## src/rtl/pipe_stage_skid_pkg.sv

```systemverilog
// Shared constants for the fetch->decode pipeline stage: state encodings and
// the bubble instruction encoding.
package pipe_stage_skid_pkg;

  localparam logic [1:0] ST_EMPTY = 2'd0;
  localparam logic [1:0] ST_MAIN  = 2'd1;
  localparam logic [1:0] ST_FULL  = 2'd2;

  // Bubble encoding; instances narrower than 32 bits take the low bits.
  localparam logic [31:0] INVALID_INSTRUCTION = 32'hFFFF_FFFF;

  function automatic logic [1:0] occ_of(input logic [1:0] st);
    logic [1:0] occ;
    occ = 2'd0;
    case (st)
      ST_MAIN: occ = 2'd1;
      ST_FULL: occ = 2'd2;
      default: occ = 2'd0;
    endcase
    return occ;
  endfunction

endpackage

```

## src/rtl/pipe_stage_skid_entry.sv

```systemverilog
// PC + instruction holding register with synchronous load and clear; resets
// and clears to the bubble value {0, INVALID_INSTR}.
module pipe_entry_reg
  import pipe_stage_skid_pkg::*;
#(
  parameter int unsigned            PC_W          = 16,
  parameter int unsigned            INSTR_W       = 16,
  parameter logic [INSTR_W-1:0]     INVALID_INSTR = INVALID_INSTRUCTION[INSTR_W-1:0]
) (
  input  logic               clk,
  input  logic               reset_n,
  input  logic               load_i,
  input  logic               clear_i,
  input  logic [PC_W-1:0]    pc_i,
  input  logic [INSTR_W-1:0] instr_i,
  output logic [PC_W-1:0]    pc_o,
  output logic [INSTR_W-1:0] instr_o
);

  logic [PC_W-1:0]    pc_q;
  logic [INSTR_W-1:0] instr_q;

  // Clear wins over load so a flush can never leave a stale entry behind.
  always_ff @(posedge clk or negedge reset_n) begin
    if (!reset_n) begin
      pc_q    <= '0;
      instr_q <= INVALID_INSTR;
    end else if (clear_i) begin
      pc_q    <= '0;
      instr_q <= INVALID_INSTR;
    end else if (load_i) begin
      pc_q    <= pc_i;
      instr_q <= instr_i;
    end
  end

  assign pc_o    = pc_q;
  assign instr_o = instr_q;

endmodule

```

## src/rtl/pipe_stage_skid.sv

```systemverilog
// Fetch->decode pipeline stage with optional two-entry skid buffer so that
// in_ready can be registered (no combinational path from out_ready).
module pipe_stage_skid
  import pipe_stage_skid_pkg::*;
#(
  parameter int unsigned        PC_W          = 16,
  parameter int unsigned        INSTR_W       = 16,
  parameter logic [INSTR_W-1:0] INVALID_INSTR = INVALID_INSTRUCTION[INSTR_W-1:0],
  parameter int unsigned        SKID_EN       = 1
) (
  input  logic               clk,
  input  logic               reset_n,
  input  logic               flush,
  input  logic               in_valid,
  input  logic [PC_W-1:0]    in_pc,
  input  logic [INSTR_W-1:0] in_instr,
  output logic               in_ready,
  output logic               out_valid,
  output logic [PC_W-1:0]    out_pc,
  output logic [INSTR_W-1:0] out_instr,
  input  logic               out_ready,
  output logic [1:0]         occupancy
);

  logic [1:0]         state_q, state_d;
  logic [1:0]         occupancy_q;
  logic               accept, consume;
  logic               main_load, main_clr, main_from_skid;
  logic               skid_load, skid_clr;
  logic [PC_W-1:0]    main_pc, skid_pc, main_pc_d;
  logic [INSTR_W-1:0] main_instr, skid_instr, main_instr_d;

  assign out_valid = (state_q != ST_EMPTY);
  assign accept    = in_valid & in_ready;
  assign consume   = out_valid & out_ready;

  always_comb begin
    state_d        = state_q;
    main_load      = 1'b0;
    main_clr       = 1'b0;
    main_from_skid = 1'b0;
    skid_load      = 1'b0;
    skid_clr       = 1'b0;
    if (flush) begin
      state_d  = ST_EMPTY;
      main_clr = 1'b1;
      skid_clr = 1'b1;
    end else begin
      case (state_q)
        ST_EMPTY: begin
          if (accept) begin
            state_d   = ST_MAIN;
            main_load = 1'b1;
          end
        end
        ST_MAIN: begin
          if (accept && consume) begin
            main_load = 1'b1;
          end else if (accept) begin
            // Only reachable with the skid present: without it in_ready
            // follows out_ready, so an accept in MAIN always pairs with a consume.
            if (SKID_EN != 0) begin
              state_d   = ST_FULL;
              skid_load = 1'b1;
            end
          end else if (consume) begin
            state_d  = ST_EMPTY;
            main_clr = 1'b1;
          end
        end
        ST_FULL: begin
          if (consume) begin
            state_d        = ST_MAIN;
            main_load      = 1'b1;
            main_from_skid = 1'b1;
            skid_clr       = 1'b1;
          end
        end
        default: begin
          state_d  = ST_EMPTY;
          main_clr = 1'b1;
          skid_clr = 1'b1;
        end
      endcase
    end
  end

  always_ff @(posedge clk or negedge reset_n) begin
    if (!reset_n) begin
      state_q     <= ST_EMPTY;
      occupancy_q <= 2'd0;
    end else begin
      state_q     <= state_d;
      occupancy_q <= occ_of(state_d);
    end
  end

  assign occupancy = occupancy_q;

  generate
    if (SKID_EN != 0) begin : g_reg_ready
      logic in_ready_q;
      always_ff @(posedge clk or negedge reset_n) begin
        if (!reset_n) in_ready_q <= 1'b1;
        else          in_ready_q <= (state_d != ST_FULL);
      end
      assign in_ready = in_ready_q;
    end else begin : g_comb_ready
      assign in_ready = (state_q == ST_EMPTY) | out_ready;
    end
  endgenerate

  assign main_pc_d    = main_from_skid ? skid_pc    : in_pc;
  assign main_instr_d = main_from_skid ? skid_instr : in_instr;

  pipe_entry_reg #(
    .PC_W          (PC_W),
    .INSTR_W       (INSTR_W),
    .INVALID_INSTR (INVALID_INSTR)
  ) u_main (
    .clk     (clk),
    .reset_n (reset_n),
    .load_i  (main_load),
    .clear_i (main_clr),
    .pc_i    (main_pc_d),
    .instr_i (main_instr_d),
    .pc_o    (main_pc),
    .instr_o (main_instr)
  );

  generate
    if (SKID_EN != 0) begin : g_skid
      pipe_entry_reg #(
        .PC_W          (PC_W),
        .INSTR_W       (INSTR_W),
        .INVALID_INSTR (INVALID_INSTR)
      ) u_skid (
        .clk     (clk),
        .reset_n (reset_n),
        .load_i  (skid_load),
        .clear_i (skid_clr),
        .pc_i    (in_pc),
        .instr_i (in_instr),
        .pc_o    (skid_pc),
        .instr_o (skid_instr)
      );
    end else begin : g_no_skid
      assign skid_pc    = '0;
      assign skid_instr = INVALID_INSTR;
    end
  endgenerate

  // Bubble values are forced whenever nothing is held.
  assign out_pc    = out_valid ? main_pc    : '0;
  assign out_instr = out_valid ? main_instr : INVALID_INSTR;

endmodule

```

## config.mk

```make
export PLATFORM = asap7
export DESIGN_NAME = pipe_stage_skid
export DESIGN_NICKNAME = d
export VERILOG_FILES = /design/src/rtl/pipe_stage_skid_pkg.sv /design/src/rtl/pipe_stage_skid_entry.sv /design/src/rtl/pipe_stage_skid.sv
export SDC_FILE = /design/constraint.sdc
export NUM_CORES = 1
export LEC_CHECK = 0
export BUFFER_PORTS_ARGS = -buffer_cell BUFx2_ASAP7_75t_R
export CAP_MARGIN = 5
export CORE_ASPECT_RATIO = 0.75
export CORE_MARGIN = 1
export CORE_UTILIZATION = 50
export CORNER = WC
export DETAILED_ROUTE_END_ITERATION = 10
export GPL_TIMING_DRIVEN = 0
export PLACE_DENSITY = 0.75
export SETUP_SLACK_MARGIN = 5.0
export SYNTH_ARGS = -nofsm -noshare
export SYNTH_HDL_FRONTEND = slang
export SYNTH_SLANG_ARGS = --single-unit
```

## constraint.sdc

```tcl
# times in ps, capacitances in fF
create_clock -name clk -period 560 [get_ports clk]
set_input_delay 140 -clock clk [delete_from_list [all_inputs] [get_ports clk]]
set_output_delay 140 -clock clk [all_outputs]
set_load 1 [all_outputs]
```

## asap7_excerpts/config.mk

```make
# From asap7/config.mk (excerpt)
# A value set with ?= is a default, which the design's own settings replace.
export DONT_USE_CELLS          = *x1p*_ASAP7* *xp*_ASAP7*
export DONT_USE_CELLS          += SDF* ICG*
export MIN_ROUTING_LAYER       ?= M2
export MIN_CLK_ROUTING_LAYER   ?= M4
export MAX_ROUTING_LAYER       ?= M7
```

## asap7_excerpts/tech.lef

```lef
# From asap7/lef/asap7_tech_1x_201209.lef (excerpt)
LAYER M2
  TYPE ROUTING ;
  DIRECTION HORIZONTAL ;
  WIDTH 0.018 ;
  PITCH 0.045 0.036 ;
END M2
LAYER M3
  TYPE ROUTING ;
  DIRECTION VERTICAL ;
  PITCH 0.036 ;
  WIDTH 0.018 ;
END M3
LAYER M4
  TYPE ROUTING ;
  DIRECTION HORIZONTAL ;
  PITCH 0.048 ;
  WIDTH 0.024 ;
END M4
LAYER M5
  TYPE ROUTING ;
  DIRECTION VERTICAL ;
  PITCH 0.048 ;
  WIDTH 0.024 ;
END M5
LAYER M6
  TYPE ROUTING ;
  DIRECTION HORIZONTAL ;
  PITCH 0.064 ;
  WIDTH 0.032 ;
END M6
LAYER M7
  TYPE ROUTING ;
  DIRECTION VERTICAL ;
  PITCH 0.064 ;
  WIDTH 0.032 ;
  TYPE ROUTING ;
  DIRECTION VERTICAL ;
END M7
# From asap7/lef/asap7sc7p5t_28_R_1x_220121a.lef (excerpt)
SITE asap7sc7p5t
  CLASS CORE ;
  SIZE 0.054 BY 0.270 ;
END asap7sc7p5t
```

## asap7_excerpts/setRC.tcl

```tcl
# From asap7/setRC.tcl (excerpt)
# Resistance in kohm and capacitance in fF, per um of wire. Final timing uses extracted values instead.
set_layer_rc -layer M2 -resistance 4.62311E-02 -capacitance 1.84542E-01
set_layer_rc -layer M3 -resistance 3.63251E-02 -capacitance 1.53955E-01
set_layer_rc -layer M4 -resistance 2.03083E-02 -capacitance 1.89434E-01
set_layer_rc -layer M5 -resistance 1.93005E-02 -capacitance 1.71593E-01
set_layer_rc -layer M6 -resistance 1.18619E-02 -capacitance 1.76146E-01
set_layer_rc -layer M7 -resistance 1.25311E-02 -capacitance 1.47030E-01
set_wire_rc -signal -resistance 3.23151E-02 -capacitance 1.73323E-01
set_wire_rc -clock -resistance 5.13971E-02 -capacitance 1.44549E-01
```

## asap7_excerpts/cells.lib

```liberty
/* Parts of the Liberty data used for synthesis and timing (excerpt, values as in the source).
   Cells: for some kinds of gate, the type with the most instances after synthesis of the first run.
   Some cells of the worst setup path after layout of the first run are included. Some of that
   path's arcs have their delay table, with only the index points near the path's slews and loads.
   Units and nominal conditions, the same in each file, are given once. Other cells, attributes and
   tables are omitted. */
/* asap7/lib/NLDM/asap7sc7p5t_AO_RVT_SS_nldm_211120.lib.gz */
library (asap7sc7p5t_AO_RVT_SS_nldm_211120) {
  delay_model : table_lookup;
  capacitive_load_unit (1,ff);
  leakage_power_unit : "1pW";
  time_unit : "1ps";
  voltage_unit : "1V";
  nom_temperature : 100;
  nom_voltage : 0.63;
  operating_conditions (PVT_0P63V_100C) {
    process : 1;
    temperature : 100;
    voltage : 0.63;
  }
  cell (AOI22x1_ASAP7_75t_R) {
    area : 0.1458;
    leakage_power () {
      value : 2312.98;
    }
    pin (Y) {
      direction : output;
      function : "(!A1 * !B1) + (!A1 * !B2) + (!A2 * !B1) + (!A2 * !B2)";
    }
    pin (A1) {
      direction : input;
      capacitance : 0.987656;
    }
    pin (A2) {
      direction : input;
      capacitance : 1.12209;
    }
    pin (B1) {
      direction : input;
      capacitance : 0.901128;
    }
    pin (B2) {
      direction : input;
      capacitance : 1.03835;
    }
  }
}
/* asap7/lib/NLDM/asap7sc7p5t_INVBUF_RVT_SS_nldm_220122.lib.gz */
library (asap7sc7p5t_INVBUF_RVT_SS_nldm_211120) {
  lu_table_template (delay_template_7x7_x1) {
    variable_1 : input_net_transition;
    variable_2 : total_output_net_capacitance;
  }
  cell (BUFx2_ASAP7_75t_R) {
    area : 0.0729;
    leakage_power () {
      value : 1885.9;
    }
    pin (Y) {
      direction : output;
      function : "A";
      timing () {
        related_pin : "A";
        timing_sense : positive_unate;
        timing_type : combinational;
        cell_fall (delay_template_7x7_x1) {
          index_1 ("10, 20");
          index_2 ("1.44, 2.88, 5.76");
          values ( \
            "29.3422, 33.9744, 41.8852", \
            "32.9584, 37.607, 45.5072" \
          );
        }
      }
    }
    pin (A) {
      direction : input;
      capacitance : 0.5065;
    }
  }
  cell (BUFx6f_ASAP7_75t_R) {
    area : 0.1458;
    pin (Y) {
      direction : output;
      function : "A";
      timing () {
        related_pin : "A";
        timing_sense : positive_unate;
        timing_type : combinational;
        cell_rise (delay_template_7x7_x1) {
          index_1 ("20, 40, 80, 160");
          index_2 ("5.76, 11.52, 23.04");
          values ( \
            "29.8465, 36.5101, 49.2132", \
            "36.4116, 43.1712, 55.8653", \
            "45.89, 52.7456, 65.4894", \
            "59.2984, 66.3618, 79.146" \
          );
        }
        cell_fall (delay_template_7x7_x1) {
          index_1 ("40, 80");
          index_2 ("2.88, 5.76, 11.52, 23.04");
          values ( \
            "35.6888, 39.0962, 44.7122, 54.6717", \
            "45.8207, 49.4843, 55.4354, 65.6246" \
          );
        }
      }
    }
    pin (A) {
      direction : input;
      capacitance : 1.11924;
    }
  }
  cell (INVx1_ASAP7_75t_R) {
    area : 0.04374;
    leakage_power () {
      value : 707.158;
    }
    pin (Y) {
      direction : output;
      function : "!A";
    }
    pin (A) {
      direction : input;
      capacitance : 0.578766;
    }
  }
  cell (INVx4_ASAP7_75t_R) {
    area : 0.08748;
    pin (Y) {
      direction : output;
      function : "!A";
      timing () {
        related_pin : "A";
        timing_sense : negative_unate;
        timing_type : combinational;
        cell_rise (delay_template_7x7_x1) {
          index_1 ("20, 40, 80");
          index_2 ("2.88, 5.76, 11.52, 23.04");
          values ( \
            "14.5135, 19.4828, 28.7898, 47.4417", \
            "19.2144, 26.0585, 36.3191, 54.8211", \
            "25.3503, 34.9555, 49.2317, 70.1159" \
          );
        }
      }
    }
    pin (A) {
      direction : input;
      capacitance : 2.17094;
    }
  }
}
/* asap7/lib/NLDM/asap7sc7p5t_SEQ_RVT_SS_nldm_220123.lib */
library (asap7sc7p5t_SEQ_RVT_SS_nldm_220123) {
  lu_table_template (delay_template_7x7) {
    variable_1 : input_net_transition;
    variable_2 : total_output_net_capacitance;
  }
  cell (DFFASRHQNx1_ASAP7_75t_R) {
    area : 0.37908;
    leakage_power () {
      value : 4004.39;
    }
    pin (QN) {
      direction : output;
      function : "IQN";
      timing () {
        related_pin : "CLK";
        timing_sense : non_unate;
        timing_type : rising_edge;
        cell_fall (delay_template_7x7) {
          index_1 ("10, 20, 40");
          index_2 ("1.44, 2.88");
          values ( \
            "91.5516, 105.75", \
            "95.2297, 109.433", \
            "102.134, 116.347" \
          );
        }
      }
    }
    pin (CLK) {
      direction : input;
      capacitance : 0.433982;
    }
    pin (D) {
      direction : input;
      capacitance : 0.527811;
    }
    pin (RESETN) {
      direction : input;
      capacitance : 0.704025;
    }
    pin (SETN) {
      direction : input;
      capacitance : 1.02641;
    }
    ff (IQN,IQNN) {
      clear : "!SETN";
      clocked_on : "CLK";
      next_state : "!D";
      preset : "!RESETN";
    }
  }
}
/* asap7/lib/NLDM/asap7sc7p5t_SIMPLE_RVT_SS_nldm_211120.lib.gz */
library (asap7sc7p5t_SIMPLE_RVT_SS_nldm_211120) {
  lu_table_template (delay_template_7x7_x1) {
    variable_1 : input_net_transition;
    variable_2 : total_output_net_capacitance;
  }
  cell (AND2x4_ASAP7_75t_R) {
    area : 0.1458;
    pin (Y) {
      direction : output;
      function : "(A * B)";
      timing () {
        related_pin : "B";
        timing_sense : positive_unate;
        timing_type : combinational;
        cell_fall (delay_template_7x7_x1) {
          index_1 ("20, 40");
          index_2 ("5.76, 11.52");
          values ( \
            "37.0414, 44.9391", \
            "43.9945, 51.88" \
          );
        }
      }
    }
    pin (A) {
      direction : input;
      capacitance : 0.952813;
    }
    pin (B) {
      direction : input;
      capacitance : 0.914873;
    }
  }
  cell (AND5x1_ASAP7_75t_R) {
    area : 0.11664;
    leakage_power () {
      value : 1223.56;
    }
    pin (Y) {
      direction : output;
      function : "(A * B * C * D * E)";
    }
    pin (A) {
      direction : input;
      capacitance : 0.481024;
    }
    pin (B) {
      direction : input;
      capacitance : 0.433086;
    }
    pin (C) {
      direction : input;
      capacitance : 0.431762;
    }
    pin (D) {
      direction : input;
      capacitance : 0.431474;
    }
    pin (E) {
      direction : input;
      capacitance : 0.469494;
    }
  }
  cell (NAND2x1_ASAP7_75t_R) {
    area : 0.08748;
    pin (Y) {
      direction : output;
      function : "(!A) + (!B)";
      timing () {
        related_pin : "B";
        timing_sense : negative_unate;
        timing_type : combinational;
        cell_fall (delay_template_7x7_x1) {
          index_1 ("10, 20, 40");
          index_2 ("0.72, 1.44");
          values ( \
            "10.6959, 13.9157", \
            "13.6523, 17.3212", \
            "17.6222, 22.6604" \
          );
        }
      }
    }
    pin (A) {
      direction : input;
      capacitance : 0.924899;
    }
    pin (B) {
      direction : input;
      capacitance : 0.924444;
    }
  }
}
```

### Yosys cells after proc, flatten, opt, wreduce, memory -nomap -nowiden

Cells that the tools add are included.

| word-level totals | value |
|---|---|
| output and inout bits | 36 |
| register bits | 69 |
| input port bits | 37 |
| word-level logic and storage cells | 57 |

| cells by class | value |
|---|---|
| reduce and logical (&&, ||, !) cells | 7 |
| equal/unequal tests | 5 |
| bitwise operators | 2 |
| mux-type cells | 36 |

Operators with widths:

| cell | count |
|---|---|
| 2-to-1 mux 16 bit | 12 |
| 2-to-1 mux 1 bit | 13 |
| 2-to-1 mux 2 bit | 6 |
| case mux 2 bit (3 select lines) | 1 |
| nonzero test 2 bit | 3 |
| equality test 2 x 1 -> 1 bit, second input constant | 2 |
| equality test 2 bit, second input constant | 2 |
| case mux 1 bit (2 select lines) | 2 |
| case mux 2 bit (2 select lines) | 1 |
| OR reduction 2 bit | 2 |
| case mux 1 bit (3 select lines) | 1 |
| bitwise AND 1 bit | 2 |
| zero test 2 bit | 1 |
| != test 2 bit, second input constant | 1 |
| logical AND 1 bit | 1 |

### Logic depth before layout (Yosys ltp)

Gate-level depths: netlist of the first run.

| logic depth | value |
|---|---|
| word-level depth | 9 |
| depth in mapped cells | 7 |
| mapped depth without buffers | 4 |

### Hierarchy

A second synthesis of the first run with hierarchy kept.

| second synthesis, totals | value |
|---|---|
| cells, all modules | 483 |
| area total of the unflattened synthesis | 61.469 um2 |

By module, submodules not included:

| module | instances | seq. area each (um2) | area an instance (um2) | cells an instance |
|---|---|---|---|---|
| pipe_entry_reg | 2 | 12.131 | 24.028 | 172 |
| pipe_stage_skid | 1 | 1.137 | 13.414 | 139 |

### Least setup slack after synthesis of the first run

Ideal clock, no wire load.

| timing | value |
|---|---|
| path type | register -> output |
| start | register state_q[0] |
| end | output port out_instr[10] |
| required time | 420.0 ps |
| data arrival time | 308.5 ps |
| buffers on the path | 2 |
| slack | 111.5 ps |
| cell stages (with the launch flop) | 6 |
| cell sequence | DFFASRHQNx1 -> BUFx3 -> AND2x2 -> INVx2 -> BUFx4f -> NAND2x1 |

| on the way | value |
|---|---|
| longest elaborated chain between the ends | 2 |

Ends and longest elaborated chain:

| item | RTL line | RTL |
|---|---|---|
| start, declared | pipe_stage_skid.sv:25 | `logic [1:0] state_q, state_d;` |
| start signal, assigned | pipe_stage_skid.sv:93 | `state_q <= state_d;` |
| nonzero test 2 bit | pipe_stage_skid.sv:33 | `assign out_valid = (state_q != ST_EMPTY);` |
| net out_valid | pipe_stage_skid.sv:18 | `output logic out_valid,` |
| 2-to-1 mux 16 bit | pipe_stage_skid.sv:155 | `assign out_instr = out_valid ? main_instr : INVALID_INSTR;` |
| end, declared | pipe_stage_skid.sv:20 | `output logic [INSTR_W-1:0] out_instr,` |

The timed path passes the listed nets, and every way through them passes these cells.

### Worst setup path after layout of the first run

| timing | value |
|---|---|
| start | register state_q[0] |
| end | output port out_instr[13] |

| on the way | value |
|---|---|
| longest elaborated chain between the ends | 2 |

Ends and longest elaborated chain:

| item | RTL line |
|---|---|
| nonzero test 2 bit | pipe_stage_skid.sv:33 |
| 2-to-1 mux 16 bit | pipe_stage_skid.sv:155 |

Every way passes these cells.

### Cells and area after synthesis of the first run, for the excerpt's cell types

Instances and area:

| library cell | count | area of all instances (um2) |
|---|---|---|
| DFFASRHQNx1 | 67 | 25.398 |
| INVx1 | 35 | 1.531 |
| AOI22x1 | 32 | 4.666 |
| AND5x1 | 31 | 3.616 |
| BUFx2 | 31 | 2.260 |
| NAND2x1 | 18 | 1.575 |
| BUFx6f | 6 | 0.875 |
| AND2x4 | 1 | 0.146 |
| types not in the excerpt (24) | 122 | 13.020 |
| total | 343 | 53.086 |

### Cell delays on the worst setup path of the routed design of the first run

Loads are pin plus wire capacitance. Wire resistance can move a delay away from a plain table lookup.

| start of the path | value |
|---|---|
| path type | register -> output |
| launch clock arrival | 91.0 ps |

Arc by arc:

| library cell | timing arc | edges | wire delay to the input (ps) | input transition (ps) | load capacitance (fF) | arc delay (ps) |
|---|---|---|---|---|---|---|
| DFFASRHQNx1 | CLK -> QN | rise -> fall | 0.0 | 30.5 | 1.97 | 104.0 |
| BUFx6f | A -> Y | fall -> fall | 0.2 | 51.3 | 7.15 | 43.0 |
| AND2x4 | B -> Y | fall -> fall | 0.4 | 21.2 | 8.32 | 40.3 |
| INVx4 | A -> Y | fall -> rise | 1.3 | 31.6 | 8.80 | 27.8 |
| BUFx6f | A -> Y | rise -> rise | 1.7 | 40.2 | 10.74 | 40.5 |
| NAND2x1 | B -> Y | rise -> fall | 4.4 | 36.9 | 0.73 | 17.0 |
| BUFx2 | A -> Y | fall -> fall | 0.1 | 18.0 | 1.12 | 31.2 |

| at the end point | value |
|---|---|
| data arrival time | 403.0 ps |
| required time | 420.0 ps |
| slack | 17.0 ps |

==> results.yml, run 1 <==
status:
  status: "completed"
sta:
  max_freq_ghz: 1.842
  hold_viol: 0
  setup_viol: 0
  setup_ws_ps: 17.04
  finalMaxSlewViolations: 0
  rsz0062_at_grt: "true"
  tightest_slew_ps: 93.22
  min_period_over_period_pct: 96.96
  max-slew-margin-rel_pct: 70.87
  fin_crit_ps: 543.0
  skew_ps: 6.081
  finalSetupTns_ps: 0
yosys:
  netlist_instances: 343
  yosys.area_share.xor_xnor_pct: 0
  ys_ff_latch: 67
  synth-warning-count: 1
  synth_area_um2: 53.09
  synth_comb_area_leader: "compound AO/OA/AOI/OAI gates"
  ys_types: 32
  yosys.area_share.simple_pct: 14.58
  yosysSeqAreaShare_pct: 47.84
  yosys.area_share.adder_pct: 0
  syn_area_per_cell_um2: 0.1548
  synth_compound_area_share_pct: 25.71
  ys.flop_type: "DFFASRHQNx1"
  async_flop_share_pct: 100.0
global_routing:
  grt_use_total_pct: 9.261
  grt_pass1_vias: 3640
  grt_pass1_wl_um: 1808
  grt_max_degree: 26
  overflow: 0
layout:
  drive_above_1_share_pct: 31.80
  multiInputGateArea_um2: 21.45
  final_nets: 534
  seq_area_um2: 25.40
  antenna_cells: 0
  fillers: 577
  areaGrowthSynthToFinish_pct: 23.95
clocking:
  postCtsHoldBufs: 0
  cts_num_sinks: 67
  root_buffer: "BUFx4"
  h-tree-depth: 3
  cts_made_buffers: 9
  clk_pin_slew_ps: 32
  cts_tree: "built"
  clk_path_buf_depth: 2
  clk-insertion-delay-late_ps: 92
worst_setup_path:
  cp_slowest_cell: "DFFASRHQNx1"
  worst_r2r_endpoint: "g_skid.u_skid.pc_o[0]$_DFFE_PN0P_"
  crit_start: "state_q[0]$_DFF_PN0_"
  crit_top_cell: "BUFx6f"
  crit_path_cell_trace: "BUFx6f -> AND2x4 -> INVx4 -> BUFx6f -> NAND2x1 -> BUFx2"
  criticalPathCategory: "reg -> out"
  endpoint: "out_instr[13]"
  crit_cells: 6
  worst-path-buf-inv: 4
  ff2ff_path_depth: 8
  cp_max_fo: 10
  cp.arrival_ps: 403
  start_kind: "register"
  required_ps: 420
  max_stage_delay_ps: 104
  rrSetupSlack_ps: 124
  cp-end-kind: "output port"
  r2r_start: "occupancy[1]$_DFF_PN0_"
  critPathTopFamily: "buffers and inverters"
detailed_routing:
  drt_first_iter_violations: 90
  vias: 4048
  wl_um: 1132
  vias_per_cell: 7.177
  drc: 0
  drt_pass1_iterations: 4
  postRouteAntennaNets: 0
  wire_per_inst_um: 2.007
run:
  maxCapViolations: 0
floorplanning:
  initial_utilization_pct: 51.95
  die_width_um: 13.90
  fp.coreArea_um2: 102.2
  core.rowCount: 32
  ioPinCount: 73
  dieArea_um2: 151.8
  die_h_um: 10.92
pwr:
  clkPwrFrac_pct: 35.7
  ir_drop_mv: 1.203
  p_leak_uw: 0.6630
  internal_power_uw: 145.9
  pwr-share-seq_pct: 43.0
  p_comb_share_pct: 21.3
  switchingPower_uw: 68.38
  pwr_density_cell_nw_per_um2: 3266
  swShare_pct: 31.81
placed_design:
  pre_cts_slack_ps: 53.09
  place_congestion: 0.5398
  port-buffer-count: 71
  post-dp-hpwl_um: 859
worst_hold_path:
  worstHoldPathType: "in -> async"
==> power by group through the flow <==
| stage | Combinational [µW] | Clock (µW) | Sequential [µW] |
|---|---|---|---|
| after floorplan | 30.7 | 0 | 94.2 |
| after global placement | 42.9 | 0 | 94.6 |
| after detailed placement | 44.4 | 0 | 94.7 |
| after CTS | 45.0 | 77.3 | 92.3 |
| after global routing | 48.0 | 80.9 | 92.6 |
| final | 45.7 | 76.8 | 92.4 |
==> cell usage in the layout, fill, tap and decap left out, types with 2 or more instances in the layout <==
cell type / synthesis / final
BUFx2: 31 / 105
DFFASRHQNx1: 67 / 67
TIEHIx1: 1 / 67
INVx1: 35 / 35
AOI22x1: 32 / 32
AND5x1: 31 / 31
NAND2x1: 18 / 18
AOI21x1: 17 / 17
AO32x1: 17 / 17
AO21x1: 17 / 17
NOR2x1: 16 / 16
OAI22x1: 15 / 15
BUFx3: 12 / 12
BUFx4: 0 / 10
BUFx6f: 6 / 8
OA21x2: 4 / 4
INVx2: 4 / 3
AND2x4: 1 / 2
INVx4: 0 / 2
AND3x1: 2 / 2
OA211x2: 2 / 2
BUFx8: 0 / 2
BUFx16f: 0 / 2
==> flip-flops by register name, summed over array words and instances, names as in the netlist <==
signal / cells
g_skid.u_skid.pc_o: 16
g_skid.u_skid.instr_o: 16
in_ready: 1
u_main.instr_o: 16
u_main.pc_o: 16
occupancy: 1
state_q: 1
==> layer usage <==
layer | up-vias | track usage (%) | wire, µm
M7 | - | 0 | 0
M6 | 0 | 0 | 0
M5 | 2 | 3.932 | 61
M4 | 71 | 3.151 | 163
M3 | 343 | 15.86 | 498
M2 | 2154 | 23.22 | 407
M1 | 1478 | - | -
==> worst register-to-register path: cells and delay by family, from the launching register on <==
family	cells	stage delay, ps
flip-flops	1	113
buffers and inverters	5	176
AO/OA/AOI/OAI	3	117
==> worst min path at each step <==
stage	from	endpoint	cells past startpoint
2_1_floorplan	g_skid.u_skid.instr_o[0]$_DFFE_PN1P_	g_skid.u_skid.instr_o[0]$_DFFE_PN1P_	1
3_3_place_gp	g_skid.u_skid.instr_o[3]$_DFFE_PN1P_	g_skid.u_skid.instr_o[3]$_DFFE_PN1P_	1
3_5_place_dp	g_skid.u_skid.instr_o[5]$_DFFE_PN1P_	g_skid.u_skid.instr_o[5]$_DFFE_PN1P_	1
4_1_cts	reset_n	g_skid.u_skid.pc_o[1]$_DFFE_PN0P_	1
5_1_grt	reset_n	g_skid.u_skid.pc_o[1]$_DFFE_PN0P_	1
6_report	reset_n	g_skid.u_skid.pc_o[1]$_DFFE_PN0P_	1
==> Yosys cell counts (2+ instances only) <==
library cell  instances  area [µm²]
OA211x2               2      0.2333
AO32x1               17       1.983
AND2x2                2      0.1750
BUFx6f                6      0.8748
NAND2x1              18       1.575
AO21x1               17       1.487
AND3x1                2      0.1750
BUFx2                31       2.260
DFFASRHQNx1          67       25.40
AOI22x1              32       4.666
AOI21x1              17       1.983
OA21x2                4      0.4082
OAI22x1              15       2.187
INVx2                 4      0.2333
AND5x1               31       3.616
NOR2x1               16       1.400
INVx1                35       1.531
BUFx4f                2      0.2333
BUFx3                12       1.050
==> kinds of logic (layout without fill, tap and decap cells) <==
kind of cell,after synthesis,after routing
AOI/OAI and AO/OA,108,108
buffers and inverters,91,182
and+or+nand+nor,76,76
DFF,67,67
other,1,67
==> what timing repair did <==
action / 4_1_cts / 5_1_grt
gates resized for setup: 3 / 3
endpoints found under the setup margin: 21 / 19
setup buffers: 1 / 3
cloned: 0 / 0
hold endpoints to repair: 0 / 0
==> cell type report <==
class	count	share of cell area (%)
clock inverters	1	0.1329
plain buffers	51	6.869
well taps	64	2.836
multi-input cells	184	32.59
inverters	40	2.836
clock buffers	13	2.349
flip-flops and latches	67	38.60
tie cells	67	4.454
repair buffers	77	9.329
==> through the flow <==
step / area [µm²] / hold WS [ps] / utilization (%) / total power, µW / std cells
2_1_floorplan: 55.97 / 77.94 / - / 124.9 / 409
3_3_place_gp: 63.01 / 80.42 / 61.67 / 137.5 / 544
3_5_place_dp: 63.69 / 81.76 / 62.33 / 139.1 / 546
4_1_cts: 65.49 / 57.47 / 64.10 / 214.7 / 561
5_1_grt: 65.80 / 56.22 / 64.40 / 221.5 / 564
6_report: 65.80 / 60.55 / 64.40 / 214.9 / 564
Power figures use the tool's default switching activity.
==> inputs of run 2 (changes only) <==
Settings changed: CELL_PAD_IN_SITES_DETAIL_PLACEMENT set to 1, CELL_PAD_IN_SITES_GLOBAL_PLACEMENT set to 1, CORE_UTILIZATION 50 to 49, PLACE_DENSITY 0.75 to 0.87.
==> run 2 against run 1 <==
Net effect: routed wire length increased by 10%; flip-flop and latch count did not move; first-iteration DRC count up 2.2%; clock skew fell by 0.62 ps; power grew 3.6%; utilization decreased by 2.6 points; die area increased by 1.7%; maximum frequency increased by 1.6%.
==> results.yml, run 2 (synthesis results as in run 1) <==
status:
  status: "completed"
floorplanning:
  core.rowCount: 33
  ioPinCount: 73
  die_width_um: 14.02
  die_h_um: 11.01
  fp.coreArea_um2: 106.8
  initial_utilization_pct: 49.70
  dieArea_um2: 154.4
detailed_routing:
  vias: 4073
  wl_um: 1248
  drt_pass1_iterations: 4
  drc: 0
  vias_per_cell: 7.183
  postRouteAntennaNets: 0
  drt_first_iter_violations: 92
  wire_per_inst_um: 2.201
placed_design:
  dp.cells: 548
  place_congestion: 0.5560
  port-buffer-count: 71
  post-dp-hpwl_um: 918.9
worst_hold_path:
  worstHoldPathType: "in -> async"
pwr:
  p_leak_uw: 0.6641
  pwr_density_cell_nw_per_um2: 3375
  ir_drop_mv: 1.145
  power.total_uw: 222.7
layout:
  layout.cells.most_common_list: "107 x BUFx2, 67 x DFFASRHQNx1, 67 x TIEHIx1"
  multiInputGateArea_um2: 21.45
  fin_util_pct: 61.77
  final_nets: 533
  drive_above_1_share_pct: 31.94
  areaGrowthSynthToFinish_pct: 24.28
  fillers: 796
  final_common_cell: "BUFx2"
  stdcell_count: 567
  antenna_cells: 0
  seq_area_um2: 25.40
worst_setup_path:
  criticalPathCategory: "reg -> out"
  cp.arrival_ps: 395
  cp_max_fo: 18
  cp-end-kind: "output port"
  rrSetupSlack_ps: 118
  required_ps: 420
  start_kind: "register"
  crit_start: "state_q[0]$_DFF_PN0_"
  r2r_start: "occupancy[1]$_DFF_PN0_"
sta:
  finalSetupTns_ps: 0
  rsz0062_at_grt: "false"
  hold_viol: 0
  fin_crit_ps: 534.6
  setup_viol: 0
  max-slew-margin-rel_pct: 70.67
  skew_ps: 5.457
  min_period_over_period_pct: 95.47
  tightest_slew_ps: 93.84
  finalMaxSlewViolations: 0
  max_freq_ghz: 1.870
global_routing:
  grt_pass1_wl_um: 1912
  grt_pass1_vias: 3847
  overflow: 0
  grt_max_degree: 32
  grt_use_total_pct: 9.885
clocking:
  clk_path_buf_depth: 2
  root_buffer: "BUFx4"
  cts_tree: "built"
  cts_made_buffers: 9
  clk_pin_slew_ps: 30
  postCtsHoldBufs: 0
  clk-insertion-delay-late_ps: 90
  h-tree-depth: 3
  cts_num_sinks: 67
run:
  maxCapViolations: 0
## run 2: cell count changes in the layout (fill, tap and decap cells not counted), sizes merged
cell and change:
INV -1, BUF +2
## run 2: where the power goes
part / switching [µW] / internal, µW / leakage (µW)
Clock: 36.9 / 47.6 / 0.0328
Combinational: 27.9 / 17.5 / 0.467
Sequential: 3.97 / 88.3 / 0.164
Total: 68.7 / 153 / 0.664
## run 2: worst max-delay path, cell delays in order (launching register included)
cell	delay (ps)
DFFASRHQNx1	104
BUFx6f	44
AND2x4	40
INVx4	42
AND2x2	44
BUFx2	27
## run 2: worst paths after layout
path / end / cells past startpoint
worst max register to register: g_skid.u_skid.pc_o[8]$_DFFE_PN0P_ / 8
worst min-delay path: u_main.pc_o[13]$_DFFE_PN0P_ / 1
worst max-delay path: out_pc[3] / 5
min in group clk: occupancy[1]$_DFF_PN0_ / 2
worst min register to register: g_skid.u_skid.instr_o[13]$_DFFE_PN1P_ / 1
max in group asynchronous: u_main.instr_o[11]$_DFFE_PN1P_ / 2
## run 2: metrics by stage
| step | setup slack [ps] | hold slack, ps | area (µm²) |
|---|---|---|---|
| after floorplan | 111.5 | 77.94 | 55.97 |
| after global placement | 55.30 | 80.33 | 63.07 |
| after detailed placement | 50.75 | 81.53 | 63.74 |
| after CTS | 6.501 | 47.69 | 65.83 |
| after global routing | 8.992 | 43.72 | 65.97 |
| final | 25.36 | 49.46 | 65.97 |
## run 2: per-layer routing
metal  up-vias  track usage, %  wire length (µm)
M7           -               0                 0
M6           0               0                 0
M5           0           3.602                57
M4          62           2.822               147
M3         309           18.41               595
M2        2224           23.91               447
M1        1478               -                 -
## run 2: timing repair
| item | 4_1_cts | 5_1_grt |
|---|---|---|
| gates resized for setup | 4 | 2 |
| hold endpoints to repair | 0 | 0 |
| endpoints found under the setup margin | 28 | 19 |
| pin swaps | 0 | 0 |
| setup buffers | 1 | 3 |
## run 2: layout make-up
type	instances	area share (%)
tap	66	2.917
sequential	67	38.50
buffer	50	6.630
clock buffer	16	2.873
inverter	40	2.829
timing repair buffer	77	9.304
tie	67	4.442
multi-input combinational	184	32.51
==> inputs of run 3 (changes only) <==
Settings changed: CORE_MARGIN 1 to 3, PLACE_DENSITY 0.87 to 0.95, SYNTH_HIERARCHICAL set to 1, SYNTH_MINIMUM_KEEP_SIZE set to 0.
==> run 3 against run 2 <==
Net effect: clock-buffer cell count is 1 lower; combinational power is 32% higher; highest routed layer unchanged; sequential power hardly changed; synthesized cell count is 41% higher; register-to-register slack worse by 33 ps; largest power group is now clock; clock power is 11% higher; cell area is 13% higher; non-clock buffer count is 18 lower; critical path type unchanged; largest cell class is now multi-input gates; sequential share of layout area is 4.5 points lower.
==> results.yml, run 3 <==
status:
  status: "completed"
sta:
  rsz0062_at_grt: "true"
  finalSetupTns_ps: 0
  max-slew-margin-rel_pct: 68.95
  fin_crit_ps: 541.3
  tightest_slew_ps: 99.35
  holdWs_ps: 57.41
  max_freq_ghz: 1.847
  skew_ps: 6.678
  min_period_over_period_pct: 96.66
  hold_viol: 0
  finalMaxSlewViolations: 0
  setup_viol: 0
pwr:
  ir_drop_mv: 1.277
  p_leak_uw: 0.8932
  pwr_density_cell_nw_per_um2: 3316
global_routing:
  grt_use_total_pct: 6.181
  grt_pass1_wl_um: 2344
  overflow: 0
  grt_pass1_vias: 4370
  grt_max_degree: 33
yosys:
  ys.flop_type: "DFFASRHQNx1"
  async_flop_share_pct: 100.0
  synth_area_um2: 61.47
  yosysMostFrequentCell: "AND2x2"
  netlist_instances: 483
  yosysTopAreaCell: "DFFASRHQNx1"
  synth-warning-count: 34
  ys_ff_latch: 67
  synth_common_cells: "83 x AND2x2, 68 x INVx1, 67 x DFFASRHQNx1, 35 x NAND2x1, 35 x NOR2x1"
  ys_top_cells_by_area: "DFFASRHQNx1 41%, AND2x2 12%, AOI21x1 6.1%"
  yosysSeqAreaShare_pct: 41.32
  synth_top_area_share_pct: 41.32
  syn_area_per_cell_um2: 0.1273
  ys_types: 24
floorplanning:
  ioPinCount: 73
  fp.coreArea_um2: 122.0
  initial_utilization_pct: 50.40
  dieArea_um2: 297.2
  die_width_um: 18.93
  die_h_um: 15.70
  core.rowCount: 35
worst_setup_path:
  worst-path-buf-inv: 3
  max_stage_delay_ps: 119
  cp.arrival_ps: 401
  ff2ff_path_depth: 8
  worst_r2r_endpoint: "u_main/instr_o[14]$_DFFE_PN1P_"
  cp_max_fo: 10
  start_kind: "register"
  criticalPathCategory: "reg -> out"
  critPathTopFamily: "buffers and inverters"
  crit_top_cell: "BUFx2"
  crit_start: "state_q[0]$_DFF_PN0_"
  crit_cells: 4
  r2r_start: "state_q[1]$_DFF_PN0_"
  cp_slowest_cell: "DFFASRHQNx1"
  rrSetupSlack_ps: 85
  cp-end-kind: "output port"
  required_ps: 420
  endpoint: "out_instr[7]"
  crit_path_cell_trace: "BUFx2 -> BUFx2 -> AO21x1 -> BUFx2"
clocking:
  clk_pin_slew_ps: 32
  h-tree-depth: 3
  cts_num_sinks: 67
  cts_made_buffers: 9
  postCtsHoldBufs: 0
  cts_tree: "built"
  clk-insertion-delay-late_ps: 91
  clk_path_buf_depth: 2
  root_buffer: "BUFx4"
detailed_routing:
  drt_first_iter_violations: 42
  vias_per_cell: 6.140
  drc: 0
  postRouteAntennaNets: 0
  wire_per_inst_um: 2.116
  wl_um: 1500
  drt_pass1_iterations: 4
  vias: 4353
layout:
  final_nets: 671
  fillers: 953
  layout.cells.most_common_list: "87 x BUFx2, 83 x AND2x2, 68 x INVx1"
  drive_above_1_share_pct: 43.19
  multiInputGateArea_um2: 28.69
  seq_area_um2: 25.40
  final_common_cell: "BUFx2"
  areaGrowthSynthToFinish_pct: 21.37
  antenna_cells: 0
placed_design:
  port-buffer-count: 72
  post-dp-hpwl_um: 1197
  place_congestion: 0.5659
run:
  maxCapViolations: 0
worst_hold_path:
  worstHoldPathType: "in -> async"
==> run 3: final cells by class <==
cell class | count | area share, %
inverter | 70 | 4.163
multi-input combinational | 310 | 38.46
clock inverter | 1 | 0.1173
tap | 70 | 2.736
sequential | 67 | 34.04
clock buffer | 15 | 2.795
tie | 67 | 3.928
buffer | 33 | 5.628
timing repair buffer | 76 | 8.130
==> run 3: logic make-up (layout without fill, tap and decap cells) <==
family,count (synthesis),count (layout),share of synthesized area (%)
buffers and inverters,103,195,11.88
DFF,67,67,41.32
AOI/OAI and AO/OA,88,88,14.92
and+or+nand+nor,222,222,31.67
other,3,67,0.2135
==> run 3: metal layers <==
layer | GRT usage, % | vias to the layer above | routed length [µm]
M6 | 0 | 0 | 0
M5 | 2.355 | 0 | 78
M4 | 2.617 | 59 | 181
M2 | 13.26 | 2311 | 552
M1 | - | 1709 | -
M3 | 11.94 | 274 | 688
M7 | 0 | - | 0
==> run 3: power breakdown <==
part	switching (µW)	internal [µW]	leakage [µW]
Combinational	30.7	29.1	0.691
Sequential	3.89	88.7	0.163
Clock	38.3	55.9	0.0398
Total	72.8	174	0.893
==> run 3: worst min path at each step <==
stage / end / slack [ps] / cells past startpoint
after floorplan: g_skid.u_skid/instr_o[0]$_DFFE_PN1P_ / 97 / 0
after global placement: g_skid.u_skid/pc_o[7]$_DFFE_PN0P_ / 106 / 2
after detailed placement: u_main/pc_o[14]$_DFFE_PN0P_ / 107 / 2
after CTS: u_main/pc_o[9]$_DFFE_PN0P_ / 55 / 1
after global routing: u_main/pc_o[9]$_DFFE_PN0P_ / 51 / 1
final: u_main/pc_o[9]$_DFFE_PN0P_ / 57 / 1
==> run 3: timing repair <==
action | in CTS | in global routing
pin swaps | 0 | 1
setup buffers | 1 | 1
setup endpoints to repair | 10 | 19
endpoints found under the hold margin | 0 | 0
resized for setup | 1 | 0
==> run 3: through the flow <==
step,instance area [µm²],cells,total power [µW],setup WS [ps],utilization [%]
detailed placement,72.23,691,155.0,73.38,59.22
floorplan,64.27,547,138.0,144.0,-
global placement,71.56,689,152.4,78.59,58.67
finish,74.61,709,247.4,18.70,61.17
CTS,74.53,708,248.4,6.553,61.11
global route,74.61,709,255.9,2.718,61.17
